--- src/rtl/mem_access_seq.sv ---
// Memory-port sequencer for the multicycle datapath.
// Steps one transaction through address, latency wait and capture.
module mem_access_seq #(
    parameter int WAIT_CYCLES = 2,
    parameter int CNT_W       = 4
) (
    input  logic       clk,
    input  logic       reset_n,
    input  logic       req_valid,
    input  logic [1:0] req_src,
    input  logic       req_write,
    input  logic       flush,
    output logic [1:0] mux_iord_control,
    output logic       mem_wr,
    output logic       ir_wr,
    output logic       mdr_wr,
    output logic       busy,
    output logic       done,
    output logic       err
);

    typedef enum logic [2:0] {
        S_IDLE,
        S_ACCESS,
        S_WAIT,
        S_CAPTURE,
        S_DONE
    } state_t;

    localparam logic [CNT_W-1:0] WaitLd = CNT_W'(WAIT_CYCLES);
    localparam logic [CNT_W-1:0] CntOne = CNT_W'(1);
    localparam logic             HasWait = (WAIT_CYCLES > 0);

    state_t           state_q;
    logic [CNT_W-1:0] cnt_q;
    logic [1:0]       src_q;
    logic             write_q;
    logic             err_q;
    logic [1:0]       mux_q;
    logic             mem_wr_q;
    logic             ir_q;
    logic             mdr_q;
    logic             busy_q;
    logic             done_q;
    logic             err_out_q;

    logic             req_illegal;

    // Stores may only target the ALUOut or ALU-result address.
    always_comb begin
        req_illegal = req_write
                    && ((req_src == 2'b00) || (req_src == 2'b11));
    end

    // Transaction FSM; every output is registered alongside the state.
    always_ff @(posedge clk or negedge reset_n) begin
        if (!reset_n) begin
            state_q   <= S_IDLE;
            cnt_q     <= '0;
            src_q     <= 2'b00;
            write_q   <= 1'b0;
            err_q     <= 1'b0;
            mux_q     <= 2'b00;
            mem_wr_q  <= 1'b0;
            ir_q      <= 1'b0;
            mdr_q     <= 1'b0;
            busy_q    <= 1'b0;
            done_q    <= 1'b0;
            err_out_q <= 1'b0;
        end else begin
            mem_wr_q  <= 1'b0;
            ir_q      <= 1'b0;
            mdr_q     <= 1'b0;
            done_q    <= 1'b0;
            err_out_q <= 1'b0;
            unique case (state_q)
                S_IDLE: begin
                    if (req_valid) begin
                        src_q   <= req_src;
                        write_q <= req_write;
                        busy_q  <= 1'b1;
                        if (req_illegal) begin
                            err_q     <= 1'b1;
                            state_q   <= S_DONE;
                            done_q    <= 1'b1;
                            err_out_q <= 1'b1;
                            mux_q     <= 2'b00;
                        end else begin
                            err_q    <= 1'b0;
                            state_q  <= S_ACCESS;
                            mux_q    <= req_src;
                            mem_wr_q <= req_write;
                        end
                    end
                end
                S_ACCESS: begin
                    if (write_q) begin
                        // Write is already committed; flush cannot stop it.
                        state_q   <= S_DONE;
                        done_q    <= 1'b1;
                        err_out_q <= err_q;
                        mux_q     <= 2'b00;
                    end else if (flush) begin
                        state_q <= S_IDLE;
                        busy_q  <= 1'b0;
                        mux_q   <= 2'b00;
                    end else begin
                        cnt_q <= WaitLd;
                        if (HasWait) begin
                            state_q <= S_WAIT;
                        end else begin
                            state_q <= S_CAPTURE;
                            ir_q    <= (src_q == 2'b00);
                            mdr_q   <= (src_q != 2'b00);
                        end
                    end
                end
                S_WAIT: begin
                    if (flush) begin
                        state_q <= S_IDLE;
                        busy_q  <= 1'b0;
                        mux_q   <= 2'b00;
                    end else begin
                        cnt_q <= cnt_q - CntOne;
                        if (cnt_q == CntOne) begin
                            state_q <= S_CAPTURE;
                            ir_q    <= (src_q == 2'b00);
                            mdr_q   <= (src_q != 2'b00);
                        end
                    end
                end
                S_CAPTURE: begin
                    busy_q <= ~flush;
                    mux_q  <= 2'b00;
                    if (flush) begin
                        state_q <= S_IDLE;
                    end else begin
                        state_q   <= S_DONE;
                        done_q    <= 1'b1;
                        err_out_q <= err_q;
                    end
                end
                S_DONE: begin
                    state_q <= S_IDLE;
                    busy_q  <= 1'b0;
                end
                default: begin
                    state_q <= S_IDLE;
                    busy_q  <= 1'b0;
                    mux_q   <= 2'b00;
                end
            endcase
        end
    end

    // A flush in the capture cycle must still veto the register load.
    always_comb begin
        mux_iord_control = mux_q;
        mem_wr           = mem_wr_q;
        ir_wr            = ir_q & ~flush;
        mdr_wr           = mdr_q & ~flush;
        busy             = busy_q;
        done             = done_q;
        err              = err_out_q;
    end

endmodule

--- config.mk ---
export PLATFORM = asap7
export DESIGN_NAME = mem_access_seq
export DESIGN_NICKNAME = d
export VERILOG_FILES = /design/src/rtl/mem_access_seq.sv
export SDC_FILE = /design/constraint.sdc
export NUM_CORES = 1
export LEC_CHECK = 0
export CORE_AREA = 1 1 7.1 7.3
export CORNER = BC
export CTS_BUF_LIST = BUFx4_ASAP7_75t_R
export CTS_CLUSTER_SIZE = 30
export DETAILED_ROUTE_END_ITERATION = 6
export DIE_AREA = 0 0 8.1 8.3
export DONT_BUFFER_PORTS = 1
export GPL_TIMING_DRIVEN = 0
export PLACE_DENSITY_LB_ADDON = 0.3
export SYNTH_ARGS = -nofsm -noshare
export SYNTH_HDL_FRONTEND = slang
export SYNTH_SLANG_ARGS = --single-unit
export TNS_END_PERCENT = 5
--- constraint.sdc ---
# times in ps, capacitances in fF
create_clock -name clk -period 450 [get_ports clk]
set_input_delay 90 -clock clk [delete_from_list [all_inputs] [get_ports clk]]
set_output_delay 90 -clock clk [all_outputs]
set_load 2 [all_outputs]
# Word-level counts from Yosys, hierarchy flattened
# Index checks and enable logic that the tools add are counted.
# totals
ram_bits	0
romBits	0
input_bits	7
elab_cells	78
latch_bits	0
n_memories	0
out_inout_bits	8
register_bits	19
# classes
shifts	0
bitwise_logic	4
n_eq_ne	11
n_lt_le_gt_ge	0
muxes	38
reduce_logical	12
mul	0
n_addsub	1
div_mod_pow	0
# op_table
cell	count
$mux 1	18
$mux 3	6
$mux 4	3
$pmux 3 s4	1
$mux 2	5
$ne 2x2->1 const B	4
$pmux 2 s4	1
$pmux 4 s2	1
$reduce_and 2->1	4
$eq 3x2->1 const B	2
$pmux 1 s3	2
$eq 4x1->1 const B	1
$logic_not 2->1	2
$pmux 1 s4	1
$reduce_and 4->1	1
$reduce_bool 2->1	2
$sub 4x1->4 const B	1
$eq 3x1->1 const B	1
$eq 3x3->1 const B	1
$logic_not 3->1	1
$ne 3x3->1 const B	1
$and 1x1->1	2
$eq 2x2->1 const B	1
$not 1->1	2
other kinds (2)	2

# Longest topological paths before layout
# Gate-level depths: netlist of the first run.
# depth
depth_word	6
mapped_depth	6

# Least setup slack after synthesis of the first run
# Ideal clock, no wire load.
# synth_timing
path_type	input-to-reg
startpoint	in flush
endpoint	reg ir_q
cell_stages	4
setup_slack_ps	252.7
setup_time_ps	14.9
arrival_ps	182.5
n_path_buf	0
path_cell_list	INVx1 > AND4x2 > AND5x1 > AND3x1
# synth_between
elab_chain_len	2
# synth_lines
item	line	source
from (decl)	12	input logic flush,
$mux 1	119	if (flush) begin
$mux 1	76	unique case (state_q)
to (signal assigned)	113	ir_q <= (src_q == 2'b00);
to (signal assigned)	127	ir_q <= (src_q == 2'b00);
to (decl)	41	logic ir_q;
# No other way between the ends.
# A chain may end at the register's enable or synchronous reset.

# Worst setup path after layout of the first run
# layout_timing
startpoint	in flush
endpoint	out ir_wr
# layout_between
elab_chain_len	2
# layout_lines
item	line	source
$not 1->1	160	ir_wr = ir_q & ~flush;
$and 1x1->1	160	
to (decl)	15	output logic ir_wr,
# No other way between the ends.

==> qor.yml, run 1 <==
critical_path:
  cp_num_cells: 1
  timing.critical_path.buf_inv: 0
  worst_ep_arrival_time_ps: 100
  cp_max_fo: 5
  worst_path_max_delay_cell: "NOR2x1_ASAP7_75t_R"
  rr_startpoint: "state_q[1]"
  worstPathRequired_ps: 360
  cp-start-kind: "input pin"
  reg2reg_depth: 5
  ff2ff_setup_slack_ps: 277
  path_cells: "NOR2x1"
  criticalPathCategory: "in -> out"
  endpoint_kind: "output pin"
  crit_end: "ir_wr"
  critPathMaxStageDelay_ps: 9
  timing.rr.end: "ir_q"
  critical_path_launch_point: "flush"
  path_delay_family: "simple AND/OR/NAND/NOR gates"
synthesis:
  yosys-top-cells-count: "DFFASRHQNx1_ASAP7_75t_R, INVx1_ASAP7_75t_R, AO21x1_ASAP7_75t_R, NOR2x1_ASAP7_75t_R"
  synth_cell_type_count: 26
  ys_seq_elements: 19
  synth.top_cells.by_area: "DFFASRHQNx1_ASAP7_75t_R, INVx1_ASAP7_75t_R, OA211x2_ASAP7_75t_R"
  synth_area_leader_cell: "DFFASRHQNx1_ASAP7_75t_R"
  synth-main-ff-cell: "DFFASRHQNx1_ASAP7_75t_R"
  synth-warning-count: 1
  synthesis.area_per_instance_um2: 0.149
  ys_async_sr_fraction_pct: 100
  synth_cells: 95
  synthMostInstantiatedCell: "DFFASRHQNx1_ASAP7_75t_R"
  post-synth-top-area-fraction_pct: 51.0
  synth-seq-area-share_pct: 51.0
  post_synth_instance_area_um2: 14.1
timing:
  final_period_minus_worst_setup_slack_ps: 190
  fmaxAchievable_mhz: 5270
  setup-tns-final_ps: 0
  report.final.hold_viol_count: 0
  tightestPinTransition_ps: 45.6
  final.setup_skew_ps: 1.55
  maxSlewViolCount: 0
  slew_headroom_pct: 85.7
  rsz0062_at_grt: "no"
  final_setup_violation_count: 0
  final_min_period_over_clock_period_pct: 42.2
clock_network:
  cts_buffer_depth: 2
  cts.sinks: 19
  h-tree-depth: 1
  clk-insertion-delay-late_ps: 38
  clkSlewWorstSetupHoldPaths_ps: 16
  cts-hold-fix-buffers: 0
  clk_root_buffer_cell: "BUFx4_ASAP7_75t_R"
  ctsResizeCount: 0
  cts_tree: "done"
  cts.repair_timing.setup_buffer_count: 0
  cts_buffers: 3
route:
  routed_via_density: 5.50
  routed_wire_length_per_instance_um: 1.36
  via_count: 896
  drtIter0Drc: 23
  dr_wl_m4_um: 17
  route.final.wire_length_um: 221
  drt_pre_antenna_iters: 2
  route.antenna.remaining_nets: 0
  wl_m2_um: 85
  wl_m3_um: 107
  detail_route.drc_violations: 0
die:
  floorplan.die.width_um: 8.10
  placementRows: 23
  dieHeight_um: 8.30
  initial_core_util_pct: 37.6
  top_level_ports: 15
  dieArea_um2: 67.2
  core_area_um2: 37.6
grt:
  maximum_number_of_pins_on_one_net_before_global_route_repair: 20
  total_global_route_track_usage_pct: 4.41
  grt_first_pass_wirelength_um: 380
  grt_pass1_vias: 872
  globalRoute.totalOverflow: 0
place:
  detailed_place_hpwl_um: 174
  buffer_ports.inserted: 0
  placedInstanceArea_um2: 16.2
  global_placer_s_final_weighted_congestion: 0.495
pwr:
  vdd.ir_drop.worst_mv: 3.68
  p_leak_uw: 0.00721
  power_per_cell_area_nw_per_um2: 16900
finish:
  design.final.nets: 125
  drive_gt1_share_pct: 24.8
  areaGrowthSynthToFinish_pct: 18.0
  layout.cell_area.non_filler_um2: 16.7
  num_antenna_cells: 0
  filler_cell_count: 201
outcome:
  status: "finished clean"
hold_path:
  hp-class: "in -> async"
job:
  maximum_capacitance_violations: 0
state kept, by name, summed over array words and instances (netlist names):
name              flops
busy                  1
cnt_q                 4
done                  1
err                   1
err_q                 1
ir_q                  1
mdr_q                 1
mem_wr                1
mux_iord_control      2
src_q                 2
state_q               3
write_q               1
per-stage QoR:
step                setup slack [ps]  hold WS, ps  instances  total power (µW)  utilization [%]
finish                           260         31.9        163               281             44.3
detailed placement               245         38.8        159               243             43.2
global placement                 244         38.4        159               241             43.2
CTS                              260         31.8        163               283             44.3
floorplan                        253         36.9        113               232                -
global route                     260         30.5        163               293             44.3
layout make-up:
type	count	area [µm²]	share of cell area, %
Buffer	4	0.525	3.15
Clock buffer	4	0.408	2.45
Inverter	16	0.714	4.29
Multi-Input combinational cell	55	5.63	33.8
Sequential cell	19	7.20	43.3
Tap cell	46	1.34	8.06
Tie cell	19	0.831	4.99
how the worst min path moves through the flow:
stage / end / slack (ps) / cells after the start
after floorplan: err_q / 37 / 1
after global placement: err_q / 38 / 1
after detailed placement: err_q / 39 / 1
after CTS: err / 32 / 0
after global routing: done / 31 / 0
final: write_q / 32 / 0
power breakdown:
group	internal [µW]	switching [µW]	total, µW
combinational	62.2	61.5	124
sequential	93.4	23.9	117
clock	21.3	19.3	40.5
total	177	105	281
per-layer routing:
metal,up-vias,GRT usage [%],share of wire (%)
M1,344,-,-
M2,503,8.71,38
M3,37,9.14,48
M4,12,1.89,7.7
M5,0,1.91,5.0
M6,0,0,0
M7,-,0,0
placed cells by master (no fill, tap or decap), types with 3 or more instances in the layout:
master                   synthesis  routed
AOI21x1_ASAP7_75t_R              3       3
OA21x2_ASAP7_75t_R               3       3
OR2x2_ASAP7_75t_R                4       4
INVx1_ASAP7_75t_R               15      15
BUFx6f_ASAP7_75t_R               3       3
NOR2x1_ASAP7_75t_R               6       6
DFFASRHQNx1_ASAP7_75t_R         19      19
AO21x1_ASAP7_75t_R               6       6
NAND2x1_ASAP7_75t_R              4       4
BUFx4_ASAP7_75t_R                0       4
AND3x1_ASAP7_75t_R               5       5
TIEHIx1_ASAP7_75t_R              1      19
OA211x2_ASAP7_75t_R              5       5
AND2x2_ASAP7_75t_R               3       3
kinds of logic after synthesis:
group | synth area share, %
and+or+nand+nor | 20.7
AOI/OAI and AO/OA | 18.1
buffers and inverters | 8.78
DFF | 51.0
xor gates and xnor gates | 1.14
other | 0.310
Note: power is estimated with default switching activity, not from simulation.
==> inputs of run 2 (changes only) <==
Clock period 450 ps to 160 ps, I/O delays scaled along.
==> qor.yml, run 2 (synthesis gave the netlist of run 1 again) <==
critical_path:
  cp_max_fo: 8  # +3
  worstPathRequired_ps: 194  # -166 ps
  criticalPathCategory: "reg -> reg"
  worst_path_most_repeated_cell: "BUFx6f_ASAP7_75t_R"
  cp-start-kind: "flip-flop"
  worst_ep_arrival_time_ps: 195  # +95 ps
  critPathMaxStageDelay_ps: 43  # +34 ps
  path_delay_family: "simple AND/OR/NAND/NOR gates"
  timing.critical_path.buf_inv: 2  # +2
  path_cells: "BUFx6f -> AND4x1 -> BUFx6f -> NAND2x2 -> OR2x2 -> AO32x2"
  endpoint_kind: "flip-flop"
  rr_startpoint: "state_q[0]"
  worst_path_max_delay_cell: "DFFASRHQNx1_ASAP7_75t_R"
  critical_path_launch_point: "state_q[0]"
finish:
  drive_gt1_share_pct: 31.7  # +7.0 points
  final-seq-area_um2: 7.20  # unchanged
  filler_cell_count: 195  # -3.0%
  reg_top3: "cnt_q: 4 flops, state_q: 3 flops"
  multiInputGateArea_um2: 5.80  # +3.1%
  regMostFlops: "cnt_q"
  design.final.nets: 134  # +7.2%
  layout_common_cells: "DFFASRHQNx1_ASAP7_75t_R, TIEHIx1_ASAP7_75t_R, INVx1_ASAP7_75t_R, NOR2x1_ASAP7_75t_R, AO21x1_ASAP7_75t_R"
  largest_reg_flops: 4  # unchanged
  areaGrowthSynthToFinish_pct: 25.0
  num_antenna_cells: 0  # unchanged
die:
  top_level_ports: 15  # unchanged
  placementRows: 23  # unchanged
  dieArea_um2: 67.2  # unchanged
  floorplan.die.width_um: 8.10  # unchanged
  initial_core_util_pct: 37.6  # unchanged
  core_area_um2: 37.6  # unchanged
  dieHeight_um: 8.30  # unchanged
pwr:
  vdd.ir_drop.worst_mv: 12.5  # +240%
  p_leak_uw: 0.00806  # +12%
  report.power.total_uw: 834  # +200%
  power_per_cell_area_nw_per_um2: 47200  # +180%
route:
  route.antenna.remaining_nets: 0  # unchanged
  wl_m2_um: 92  # +8.2%
  drt_pre_antenna_iters: 2  # unchanged
  dr_wl_m4_um: 19  # +12%
  drtIter0Drc: 6  # -74%
  via_count: 917  # +2.3%
  route.final.wire_length_um: 244  # +10%
  wl_m3_um: 123  # +15%
  routed_wire_length_per_instance_um: 1.42  # +4.6%
  detail_route.drc_violations: 0  # unchanged
  routed_via_density: 5.33  # -3.0%
outcome:
  failed_checks: "setup timing"
  status: "finished with violations"
grt:
  maximum_number_of_pins_on_one_net_before_global_route_repair: 20  # unchanged
  grt_pass1_vias: 880  # +0.92%
  total_global_route_track_usage_pct: 4.74  # +0.33 points
  globalRoute.totalOverflow: 0  # unchanged
  grt_first_pass_wirelength_um: 396  # +4.2%
timing:
  maxSlewViolCount: 0  # unchanged
  report.final.hold_viol_count: 0  # unchanged
  final.setup_skew_ps: 1.83  # +0.285 ps
  final_period_minus_worst_setup_slack_ps: 161
  tightestPinTransition_ps: 59.6  # +14.0 ps
  fmaxAchievable_mhz: 6230
  final_setup_violation_count: 2  # +2
  final_min_period_over_clock_period_pct: 100
  rsz0062_at_grt: "yes"
  setup_slack_ps: -0.544  # -261 ps
  slew_headroom_pct: 81.4  # -4.4 points
place:
  buffer_ports.inserted: 0  # unchanged
  detailedPlace.worstSlack_ps: -9.28  # -255 ps
  detailed_place_hpwl_um: 181  # +4.1%
  global_placer_s_final_weighted_congestion: 0.458  # -7.4%
hold_path:
  hp-class: "in -> reg"
  hold_path_startpoint: "req_write"
clock_network:
  clkSlewWorstSetupHoldPaths_ps: 15  # about the same
  h-tree-depth: 1  # unchanged
  cts_buffer_depth: 2  # unchanged
  clk-insertion-delay-late_ps: 38  # about the same
  clk_root_buffer_cell: "BUFx4_ASAP7_75t_R"
  cts_tree: "done"
  cts.sinks: 19  # unchanged
  cts_buffers: 3  # unchanged
job:
  maximum_capacitance_violations: 0  # unchanged
## run 2: cell count changes in the layout (fill, tap and decap cells not counted), sizes merged
cell	change
BUF	+9
## run 2: cell type report
cell class,instances,share of cell area (%)
Inverter,16,4.30
Timing Repair Buffer,9,4.38
Buffer,4,2.98
Tap cell,46,7.60
Sequential cell,19,40.8
Clock buffer,4,2.31
Tie cell,19,4.71
Multi-Input combinational cell,55,32.9
## run 2: repair_timing
item | CTS | global route
gates cloned | 0 | 0
hold buffers | 4 | 1
gates resized for setup | 1 | 1
pin swaps | 2 | 1
hold endpoints to repair | 25 | 4
setup endpoints to repair | 5 | 8
setup buffers | 2 | 2
## run 2: metrics by stage
step	cell area, µm²	util (%)	hold slack, ps	std cells	setup TNS (ps)
final	17.6	47.0	5.82	172	-0.734
after global routing	17.6	47.0	4.78	172	-10.6
after CTS	17.4	46.3	0.345	169	-3.13
after detailed placement	16.4	43.8	15.4	159	-20.4
after global placement	16.4	43.8	15.4	159	-18.6
after floorplan	15.1	-	15.1	113	0
## run 2: layer usage
layer	track usage [%]	share of wire, %
M7	0	0
M6	0	0
M5	1.51	3.3
M4	2.68	7.8
M3	9.67	50
M2	9.38	38
## run 2: path summary, 6_finish.rpt
path	endpoint	slack [ps]	depth (start not counted)
setup / recovery	mux_iord_control[0]	-0.5	6
hold / removal	mem_wr	6	2
setup reg to reg	mux_iord_control[0]	-0.5	6
hold reg to reg	err_q	39	1
max in group asynchronous	cnt_q[3]	136	2
min in group asynchronous	done	11	2
## run 2: report_power, final
part	total (µW)	switching, µW	internal, µW
clock	112	52.3	59.7
sequential	327	64.1	263
combinational	395	196	198
total	834	313	521
## run 2: worst reg2reg max path, stage by stage, from the launching register on
cell                     delay, ps
DFFASRHQNx1_ASAP7_75t_R         43
BUFx6f_ASAP7_75t_R              17
AND4x1_ASAP7_75t_R              25
BUFx6f_ASAP7_75t_R              15
NAND2x2_ASAP7_75t_R              8
OR2x2_ASAP7_75t_R               21
AO32x2_ASAP7_75t_R              28
==> inputs of run 3 (changes only) <==
Settings changed: CORE_AREA 1 1 7.1 7.3 to 1 1 8 8.2, DIE_AREA 0 0 8.1 8.3 to 0 0 9 9.2.
==> qor.yml, run 3 (synthesis gave the netlist of run 1 again) <==
place:
  buffer_ports.inserted: 0  # unchanged
  detailed_place_hpwl_um: 187  # +3.5%
  detailedPlace.worstSlack_ps: -9.88  # -0.600 ps
  global_placer_s_final_weighted_congestion: 0.516  # +13%
timing:
  tightestPinTransition_ps: 62.2  # +2.64 ps
  fmaxAchievable_mhz: 6270  # +0.74%
  final_period_minus_worst_setup_slack_ps: 159  # -1.18 ps
  setup_slack_ps: 0.634  # +1.18 ps
  maxSlewViolCount: 0  # unchanged
  hold-worst-slack_ps: -0.989  # -6.81 ps
  report.final.hold_viol_count: 5  # +5
  slew_headroom_pct: 80.6  # -0.83 points
  rsz0062_at_grt: "yes"
  final_min_period_over_clock_period_pct: 99.6  # -0.74 points
  final.setup_skew_ps: 2.36  # +0.532 ps
  final_setup_violation_count: 0  # -2
die:
  placementRows: 26  # +13%
  dieHeight_um: 9.20  # +11%
  core_area_um2: 48.9  # +30%
  floorplan.die.width_um: 9  # +11%
  initial_core_util_pct: 28.9  # -8.7 points
  dieArea_um2: 82.8  # +23%
  top_level_ports: 15  # unchanged
critical_path:
  worst_path_max_delay_cell: "DFFASRHQNx1_ASAP7_75t_R"
  path_cells: "BUFx6f -> INVx4 -> AND4x2 -> AND5x2 -> AND3x1"
  reg2reg_depth: 5  # -1
  criticalPathCategory: "reg -> reg"
  endpoint_kind: "flip-flop"
  critPathMaxStageDelay_ps: 47  # +4 ps
  cp_max_fo: 7  # -1
  timing.rr.end: "ir_q"
  rr_startpoint: "state_q[1]"
  ff2ff_setup_slack_ps: 0.6  # about the same
  cp-start-kind: "flip-flop"
  worstPathRequired_ps: 186  # -8 ps
  worst_ep_arrival_time_ps: 185  # -9 ps
clock_network:
  cts.sinks: 19  # unchanged
  cts_buffer_depth: 2  # unchanged
  cts_buffers: 3  # unchanged
  clk-insertion-delay-late_ps: 39  # about the same
  clkSlewWorstSetupHoldPaths_ps: 17  # +2 ps
  clk_root_buffer_cell: "BUFx4_ASAP7_75t_R"
  cts_tree: "done"
  h-tree-depth: 1  # unchanged
pwr:
  vdd.ir_drop.worst_mv: 5.13  # -59%
  report.power.total_uw: 834  # about the same
  p_leak_uw: 0.00821  # +1.8%
  power_per_cell_area_nw_per_um2: 46700  # -1.1%
finish:
  largest_reg_flops: 4  # unchanged
  filler_cell_count: 259  # +33%
  design.final.nets: 136  # +1.5%
  drive_gt1_share_pct: 32.8  # +1.1 points
  regMostFlops: "cnt_q"
  post-route-util_pct: 36.5  # -10 points
  num_antenna_cells: 0  # unchanged
  final-seq-area_um2: 7.20  # unchanged
  areaGrowthSynthToFinish_pct: 26.5
  multiInputGateArea_um2: 5.80  # unchanged
  reg_top3: "cnt_q: 4 flops, state_q: 3 flops"
  layout_common_cells: "DFFASRHQNx1_ASAP7_75t_R, TIEHIx1_ASAP7_75t_R, INVx1_ASAP7_75t_R, BUFx3_ASAP7_75t_R"
route:
  detail_route.drc_violations: 0  # unchanged
  route.antenna.remaining_nets: 0  # unchanged
  via_count: 984  # +7.3%
  dr_wl_m4_um: 16  # -16%
  drtIter0Drc: 4  # -2
  route.final.wire_length_um: 260  # +6.6%
  routed_wire_length_per_instance_um: 1.44  # +1.8%
  wl_m2_um: 93  # +1.1%
  drt_pre_antenna_iters: 2  # unchanged
  wl_m3_um: 140  # +14%
  routed_via_density: 5.47  # +2.5%
grt:
  grt_first_pass_wirelength_um: 433  # +9.3%
  globalRoute.totalOverflow: 0  # unchanged
  total_global_route_track_usage_pct: 4.11  # -0.63 points
  maximum_number_of_pins_on_one_net_before_global_route_repair: 20  # unchanged
  grt_pass1_vias: 982  # +12%
outcome:
  status: "finished with violations"
  failed_checks: "hold timing"
hold_path:
  hp-class: "in -> async"
job:
  maximum_capacitance_violations: 0  # unchanged
run 3: cell count changes in the layout (fill, tap and decap cells not counted):
cell / before / now
BUFx3_ASAP7_75t_R: 4 / 9
BUFx6f_ASAP7_75t_R: 4 / 2
BUFx2_ASAP7_75t_R: 5 / 4
BUFx4_ASAP7_75t_R: 4 / 3
INVx2_ASAP7_75t_R: 1 / 2
run 3: worst max path at each step:
stage                from                   to  slack [ps]  depth (start not counted)
2_1_floorplan  state_q[2]  mux_iord_control[0]         0.8                          5
3_3_place_gp   state_q[2]  mux_iord_control[1]          -8                          5
3_5_place_dp   state_q[2]  mux_iord_control[1]         -10                          5
4_1_cts        state_q[1]                 ir_q          -2                          5
5_1_grt        state_q[1]                 ir_q          -3                          5
6_report       state_q[1]                 ir_q         0.6                          5
run 3: repair_timing:
action	4_1_cts	5_1_grt
pin swaps	1	3
hold endpoints to repair	25	0
endpoints found under the setup margin	6	8
setup buffers	3	5
hold buffers	4	0
resized for setup	2	0
run 3: report_power, final:
group	switching (µW)	internal, µW
sequential	65.9	262
clock	57.7	47.2
combinational	199	201
run 3: final cells by class:
| type | count | area share [%] |
|---|---|---|
| plain buffers | 3 | 2.12 |
| clock buffers | 3 | 1.72 |
| clock inverters | 1 | 0.327 |
| inverters | 16 | 4.25 |
| multi-input cells | 55 | 32.5 |
| flip-flops and latches | 19 | 40.4 |
| well taps | 52 | 8.50 |
| tie cells | 19 | 4.66 |
| repair buffers | 12 | 5.56 |
run 3: critical path: cells and delay by family, from the launching register on:
family	cells	cell delay (ps)
flops	1	47
buf+inv	2	26
simple gates	3	73
run 3: routing by layer:
| layer | vias up | GRT usage (%) | share of wire, % |
|---|---|---|---|
| M3 | 46 | 8.68 | 54 |
| M5 | 0 | 1.73 | 3.8 |
| M7 | - | 0 | 0 |
| M1 | 366 | - | - |
| M2 | 561 | 8.41 | 36 |
| M4 | 11 | 1.12 | 6.2 |
| M6 | 0 | 0 | 0 |
run 3: metrics by stage:
step | instances | TNS (ps) | cell area [µm²]
floorplan | 113 | 0 | 15.1
global placement | 165 | -17.9 | 16.6
detailed placement | 165 | -21.8 | 16.6
CTS | 176 | -2.70 | 17.6
global route | 180 | -9.23 | 17.8
finish | 180 | 0 | 17.8
